<file path="config.mk">
export PLATFORM = ihp-sg13g2
export DESIGN_NAME = microcode_dispatch
export DESIGN_NICKNAME = d
export VERILOG_FILES = /design/src/rtl/dispatch_pkg.sv /design/src/rtl/dispatch_buf.sv /design/src/rtl/microcode_dispatch.sv
export SDC_FILE = /design/constraint.sdc
export NUM_CORES = 1
export LEC_CHECK = 0
export ABC_AREA = 1
export BUFFER_PORTS_ARGS = -buffer_cell sg13g2_buf_2
export CAP_MARGIN = 0
export CORE_ASPECT_RATIO = 1.2
export CORE_UTILIZATION = 38
export CTS_CLUSTER_DIAMETER = 40
export DETAILED_ROUTE_END_ITERATION = 12
export SLEW_MARGIN = 20
export SYNTH_ARGS = -nofsm -noshare
export SYNTH_HDL_FRONTEND = slang
export SYNTH_SLANG_ARGS = --single-unit
</file>
<file path="constraint.sdc">
create_clock -name clk -period 1.2 [get_ports clk]
set_input_delay 0.24 -clock clk [delete_from_list [all_inputs] [get_ports clk]]
set_output_delay 0.24 -clock clk [all_outputs]
set_load 0.02 [all_outputs]
</file>
<file path="src/rtl/dispatch_pkg.sv">
// Shared types and constants for the microcode dispatcher.
package dispatch_pkg;

  // Default opcode width: instr[31:21].
  localparam int unsigned OPCODE_W = 11;

  // The all-ones opcode stops the dispatcher.
  localparam logic [OPCODE_W-1:0] HALT_OPCODE = '1;

  // Default watchdog limit, in WAIT_EOS cycles without eos.
  localparam int unsigned TIMEOUT_CYC = 64;

  typedef enum logic [2:0] {
    StIdle,
    StIssue,
    StWaitEos,
    StHalted,
    StError
  } state_e;

endpackage

</file>
<file path="src/rtl/dispatch_buf.sv">
// One-entry prefetch register with valid/ready handshake.
// A push and a pop in the same cycle leave the new word stored.
module dispatch_buf #(
  parameter int unsigned Width = 11
) (
  input  logic             clk_i,
  input  logic             rst_i,
  input  logic             push_i,
  input  logic             pop_i,
  input  logic [Width-1:0] data_i,
  output logic             ready_o,
  output logic             valid_o,
  output logic [Width-1:0] data_o
);

  logic             valid_q, valid_d;
  logic [Width-1:0] data_q, data_d;

  // Push has priority so a simultaneous pop hands the slot to the new word.
  always_comb begin
    valid_d = valid_q;
    data_d  = data_q;
    if (push_i) begin
      valid_d = 1'b1;
      data_d  = data_i;
    end else if (pop_i) begin
      valid_d = 1'b0;
    end
  end

  // Buffer state, synchronous reset to empty.
  always_ff @(posedge clk_i) begin
    if (rst_i) begin
      valid_q <= 1'b0;
      data_q  <= '0;
    end else begin
      valid_q <= valid_d;
      data_q  <= data_d;
    end
  end

  assign ready_o = !valid_q || pop_i;
  assign valid_o = valid_q;
  assign data_o  = data_q;

endmodule

</file>
<file path="src/rtl/microcode_dispatch.sv">
// Feeds instruction opcodes to a microcode sequencer one segment at a time,
// with a watchdog on end-of-segment and a sticky halt opcode.
module microcode_dispatch #(
  parameter int unsigned OPCODE_W    = dispatch_pkg::OPCODE_W,
  parameter int unsigned TIMEOUT_CYC = dispatch_pkg::TIMEOUT_CYC,
  parameter int unsigned CNT_W       = 16
) (
  input  logic                clk,
  input  logic                rst,
  input  logic                instr_valid,
  input  logic [31:0]         instr,
  output logic                instr_ready,
  output logic [OPCODE_W-1:0] opcode,
  output logic                sos,
  input  logic                eos,
  output logic                busy,
  output logic                halted,
  output logic                err_timeout,
  output logic [CNT_W-1:0]    retired
);

  import dispatch_pkg::*;

  // Same value as HALT_OPCODE, sized to this instance's opcode width.
  localparam logic [OPCODE_W-1:0] HaltOp = '1;

  localparam int unsigned      WdW    = $clog2(TIMEOUT_CYC + 1);
  localparam logic [WdW-1:0]   WdLast = WdW'(TIMEOUT_CYC - 1);

  state_e state_q, state_d;

  logic                buf_ready, buf_valid, buf_pop, buf_push;
  logic [OPCODE_W-1:0] buf_op;
  logic                buf_is_halt, terminal, issue, retire;

  logic [OPCODE_W-1:0] opcode_q, opcode_d;
  logic                sos_q, sos_d;
  logic                busy_q, busy_d;
  logic                halted_q, halted_d;
  logic                err_q, err_d;
  logic [CNT_W-1:0]    retired_q, retired_d;
  logic [WdW-1:0]      wdog_q, wdog_d;

  // Only the opcode field is kept; the operand bits are not needed here.
  logic unused_instr_bits;
  assign unused_instr_bits = ^instr[31-OPCODE_W:0];

  assign terminal    = (state_q == StHalted) || (state_q == StError);
  assign instr_ready = buf_ready && !terminal;
  assign buf_push    = instr_valid && instr_ready;
  assign buf_is_halt = (buf_op == HaltOp);

  dispatch_buf #(
    .Width (OPCODE_W)
  ) u_buf (
    .clk_i   (clk),
    .rst_i   (rst),
    .push_i  (buf_push),
    .pop_i   (buf_pop),
    .data_i  (instr[31 -: OPCODE_W]),
    .ready_o (buf_ready),
    .valid_o (buf_valid),
    .data_o  (buf_op)
  );

  // State and all registered outputs.
  always_ff @(posedge clk) begin
    if (rst) begin
      state_q   <= StIdle;
      opcode_q  <= '0;
      sos_q     <= 1'b0;
      busy_q    <= 1'b0;
      halted_q  <= 1'b0;
      err_q     <= 1'b0;
      retired_q <= '0;
      wdog_q    <= '0;
    end else begin
      state_q   <= state_d;
      opcode_q  <= opcode_d;
      sos_q     <= sos_d;
      busy_q    <= busy_d;
      halted_q  <= halted_d;
      err_q     <= err_d;
      retired_q <= retired_d;
      wdog_q    <= wdog_d;
    end
  end

  // Next state, buffer pop and retire decisions.
  always_comb begin
    state_d = state_q;
    buf_pop = 1'b0;
    retire  = 1'b0;
    unique case (state_q)
      StIdle: begin
        if (buf_valid) begin
          buf_pop = 1'b1;
          state_d = buf_is_halt ? StHalted : StIssue;
        end
      end
      StIssue: state_d = StWaitEos;
      StWaitEos: begin
        // eos beats a watchdog expiry landing in the same cycle.
        if (eos) begin
          retire = 1'b1;
          if (buf_valid) begin
            buf_pop = 1'b1;
            state_d = buf_is_halt ? StHalted : StIssue;
          end else begin
            state_d = StIdle;
          end
        end else if (wdog_q == WdLast) begin
          state_d = StError;
        end
      end
      StHalted, StError: state_d = state_q;
      default: state_d = StIdle;
    endcase
  end

  // Next values of the registered outputs and the watchdog.
  always_comb begin
    issue     = buf_pop && !buf_is_halt;
    opcode_d  = issue ? buf_op : opcode_q;
    sos_d     = issue;
    busy_d    = (state_d == StIssue) || (state_d == StWaitEos);
    halted_d  = (state_d == StHalted);
    err_d     = (state_d == StError);
    retired_d = retire ? retired_q + CNT_W'(1) : retired_q;
    // Held at zero outside WAIT_EOS so every segment starts a fresh count.
    wdog_d    = (state_q == StWaitEos && !eos) ? wdog_q + WdW'(1) : '0;
  end

  assign opcode      = opcode_q;
  assign sos         = sos_q;
  assign busy        = busy_q;
  assign halted      = halted_q;
  assign err_timeout = err_q;
  assign retired     = retired_q;

endmodule
</file>
==> reports/qor.yml <==
critical_path_arrival_ns: 1.10
critical_path.startpoint: "state_q[0]"
count_of_hold_buffers_inserted_by_post_cts_repair: 0
critical_path.max_stage_delay_ns: 0.19
critical_path.top_delay_family: "simple AND/OR/NAND/NOR gates"
power_per_cell_area_nw_per_um2: 583
violations: "negative setup slack"
timing.final.max_slew_violations: 0
rsz0062_at_grt: "yes"
worst-slew-pin-transition_ns: 0.230
timing.rr.end: "retired[15]"
crit_type: "flop to output pin"
dr.pass1.iters: 4
dieArea_um2: 19700
netlist_instances: 256
initial_utilization_pct: 38.7
finalSetupViolCount: 31
max-cap-violations: 0
total_leakage_power_nw: 333
top_level_ports: 68
power_switching_share_pct: 16.4
layout-drive-gt1-share_pct: 27.5
vdd.ir_drop.worst_v: 0.0105
wire_length_on_metal2_um: 4370
cts-htree-levels: 3
grt_antenna_before_repair: 0
flop2flop_setup_slack_ns: -0.14
drt-vias-per-instance: 4.68
grt_pass1_vias: 2096
combinationalPowerShare_pct: 7.7
detailedRoute.firstIterationViolations: 97
number_of_max_fanout_violations_in_the_final_report: 0
place.detailed.hpwl_um: 5670
cts_root_buf: "sg13g2_buf_4"
netSwitchingPower_mw: 0.557
status: "complete, but fails checks"
internal_pwr_total_mw: 2.85
cp.required_ns: 0.96
totalNegativeSetupSlack_ns: -2.39
grt_pass1_wl_um: 12200
grt_overflow: 0
cts_tree: "built"
fp.dieH_um: 150
wl_um: 7470
track_usage_pct: 5.56
slew-limit-headroom_pct: 90.8
crit_path_end_kind: "output pin"
worst_path_max_delay_cell: "sg13g2_dfrbpq_1"
synthesized_area_per_cell_um2: 16.4
core.rowCount: 30
drt.antenna.violating_nets: 0
remaining_drc_errors: 0
fmax_ghz: 0.747
routed-wl-metal4_um: 95
yosys-mux-area-fraction_pct: 0
numCtsBuffers: 9
crit_buf_inv: 4
power_frac_seq_pct: 71.8
synthesis.yosys.warnings: 1
dr_wl_metal3_um: 3010
vias: 1977
core-area_um2: 10800
complex_gate_fraction_of_the_synthesized_area_pct: 11.0
cts_num_sinks: 52
io_buffer_count: 46
worst_skew_pair.late_latency_ns: 0.23
finalNetCount: 453
antennaDiodeCount: 0
syn2layout_area_growth_pct: 39.3
hold_viol: 0
synth-seq-area-share_pct: 60.7
grt_start_max_net_pins: 9
worstSetupStartpointType: "flop"
post-route-worst-setup-slack_ns: -0.138
clock_power_share_pct: 20.5
finalCritPeriodShare_pct: 112
cell_variety_after_synth: 20
post_synth_xor_area_fraction_pct: 0
post-route-min-period_ns: 1.34
worst-r2r-cell-count: 11
post_layout_instance_count_excluding_filler_cells: 422
post-layout-total-power_mw: 3.40
r2r_path_start: "state_q[0]"
worst_hold_path.num_cells: 2
placed_cells: 388
synth_simple_gate_area_share_pct: 21.0
post_synth_instance_area_um2: 4200
tapcell.inserted: 0
finish.utilization_pct: 54.0
cp_cell_sequence: "nor2_2 > nand2_2 > nor2_2 > buf_2 > inv_2 > and3_1 > nor3_2 > buf_2 > buf_8"
clock_skew_ns: 0.00676
clock_slew_at_reported_path_ffs_ns: 0.05
routabilityCongestion: 0.512
min_to: "state_q[0]"
worst-path-max-fanout: 2
holdCritPathClass: "input pin to flop"
fp.dieW_um: 131
ys_ff_latch: 52
combinational_family_with_the_most_area_after_synthesis: "simple AND/OR/NAND/NOR gates"
hold_start: "rst"
average_detailed_routed_wire_length_per_instance_um: 17.7
cts.path.max_buffers: 2
==> registers in the layout (all words and copies together) (netlist names) <==
register / count
u_buf.data_o: 11
state_q: 3
sos: 1
busy: 1
retired: 16
halted: 1
wdog_q: 7
u_buf.valid_o: 1
opcode: 11
==> metal layers <==
layer	part of all wire, %	vias to the layer above	track usage [%]
Metal5	0	-	0
Metal4	1.3	0	0
Metal3	40	19	8.10
Metal2	58	811	15.2
Metal1	-	1147	-
==> power by group through the flow <==
stage	clock network [mW]	logic (mW)	registers, mW
after floorplan	0	0.108	2.50
after global placement	0	0.216	2.48
after detailed placement	0	0.220	2.48
after CTS	0.730	0.248	2.44
after global routing	0.806	0.293	2.45
final	0.699	0.261	2.45
==> cells in the mapped netlist, drive strengths merged <==
| library cell | count | area, um^2 |
|---|---|---|
| nand2 | 22 | 171 |
| nor3 | 27 | 267 |
| nand2b | 1 | 14.5 |
| nor4 | 2 | 21.8 |
| o21ai | 26 | 236 |
| nand4 | 3 | 32.7 |
| nor2 | 33 | 250 |
| tiehi | 1 | 7.26 |
| dfrbpq | 52 | 2550 |
| nor2b | 4 | 43.5 |
| inv | 43 | 234 |
| and3 | 1 | 12.7 |
| nand3 | 6 | 54.4 |
| a21oi | 25 | 227 |
| nand3b | 1 | 12.7 |
| buf | 9 | 65.3 |
==> cells by family after synthesis <==
family                 Yosys count
buffers and inverters           52
and+or+nand+nor                100
DFF                             52
other                            1
AOI/OAI and AO/OA               51
==> layout by cell type, fill, tap and decap left out, types with 10 or more instances in the layout <==
| cell | count |
|---|---|
| sg13g2_inv_1 | 40 |
| sg13g2_nand2_2 | 11 |
| sg13g2_nor2_1 | 23 |
| sg13g2_dfrbpq_1 | 47 |
| sg13g2_nor2_2 | 10 |
| sg13g2_a21oi_1 | 25 |
| sg13g2_tiehi | 52 |
| sg13g2_nor3_1 | 18 |
| sg13g2_nand2_1 | 11 |
| sg13g2_buf_2 | 51 |
| sg13g2_buf_1 | 50 |
| sg13g2_buf_4 | 10 |
| sg13g2_o21ai_1 | 26 |
==> cell type report <==
class / instances / area [um^2]
Sequential cell: 52 / 2560
Inverter: 43 / 254
Multi-Input combinational cell: 151 / 1450
Fill cell: 661 / 4990
Clock inverter: 4 / 21.8
Clock buffer: 12 / 152
Timing Repair Buffer: 108 / 1030
Tie cell: 52 / 377
==> timing repair <==
action,4_1_cts,5_1_grt
resized for setup,16,33
setup buffers,16,11
pin swaps,9,7
endpoints found under the setup margin,28,39
==> stage by stage <==
step / hold slack [ns] / worst slack, ns / instance area (um^2)
after global placement: 0.257 / -0.138 / 5290
final: 0.172 / -0.138 / 5840
after floorplan: 0.246 / -0.154 / 4600
after CTS: 0.159 / -0.138 / 5660
after global routing: 0.165 / -0.248 / 5840
after detailed placement: 0.262 / -0.174 / 5290
==> worst max-delay path by stage <==
stage / to / cells after the start / slack [ns]
2_1_floorplan: retired[15] / 10 / -0.15
3_3_place_gp: retired[15] / 11 / -0.14
5_1_grt: instr_ready / 7 / -0.25
3_5_place_dp: retired[15] / 11 / -0.17
4_1_cts: instr_ready / 9 / -0.14
6_report: instr_ready / 9 / -0.14
Note: power is estimated with default switching activity, not from simulation.
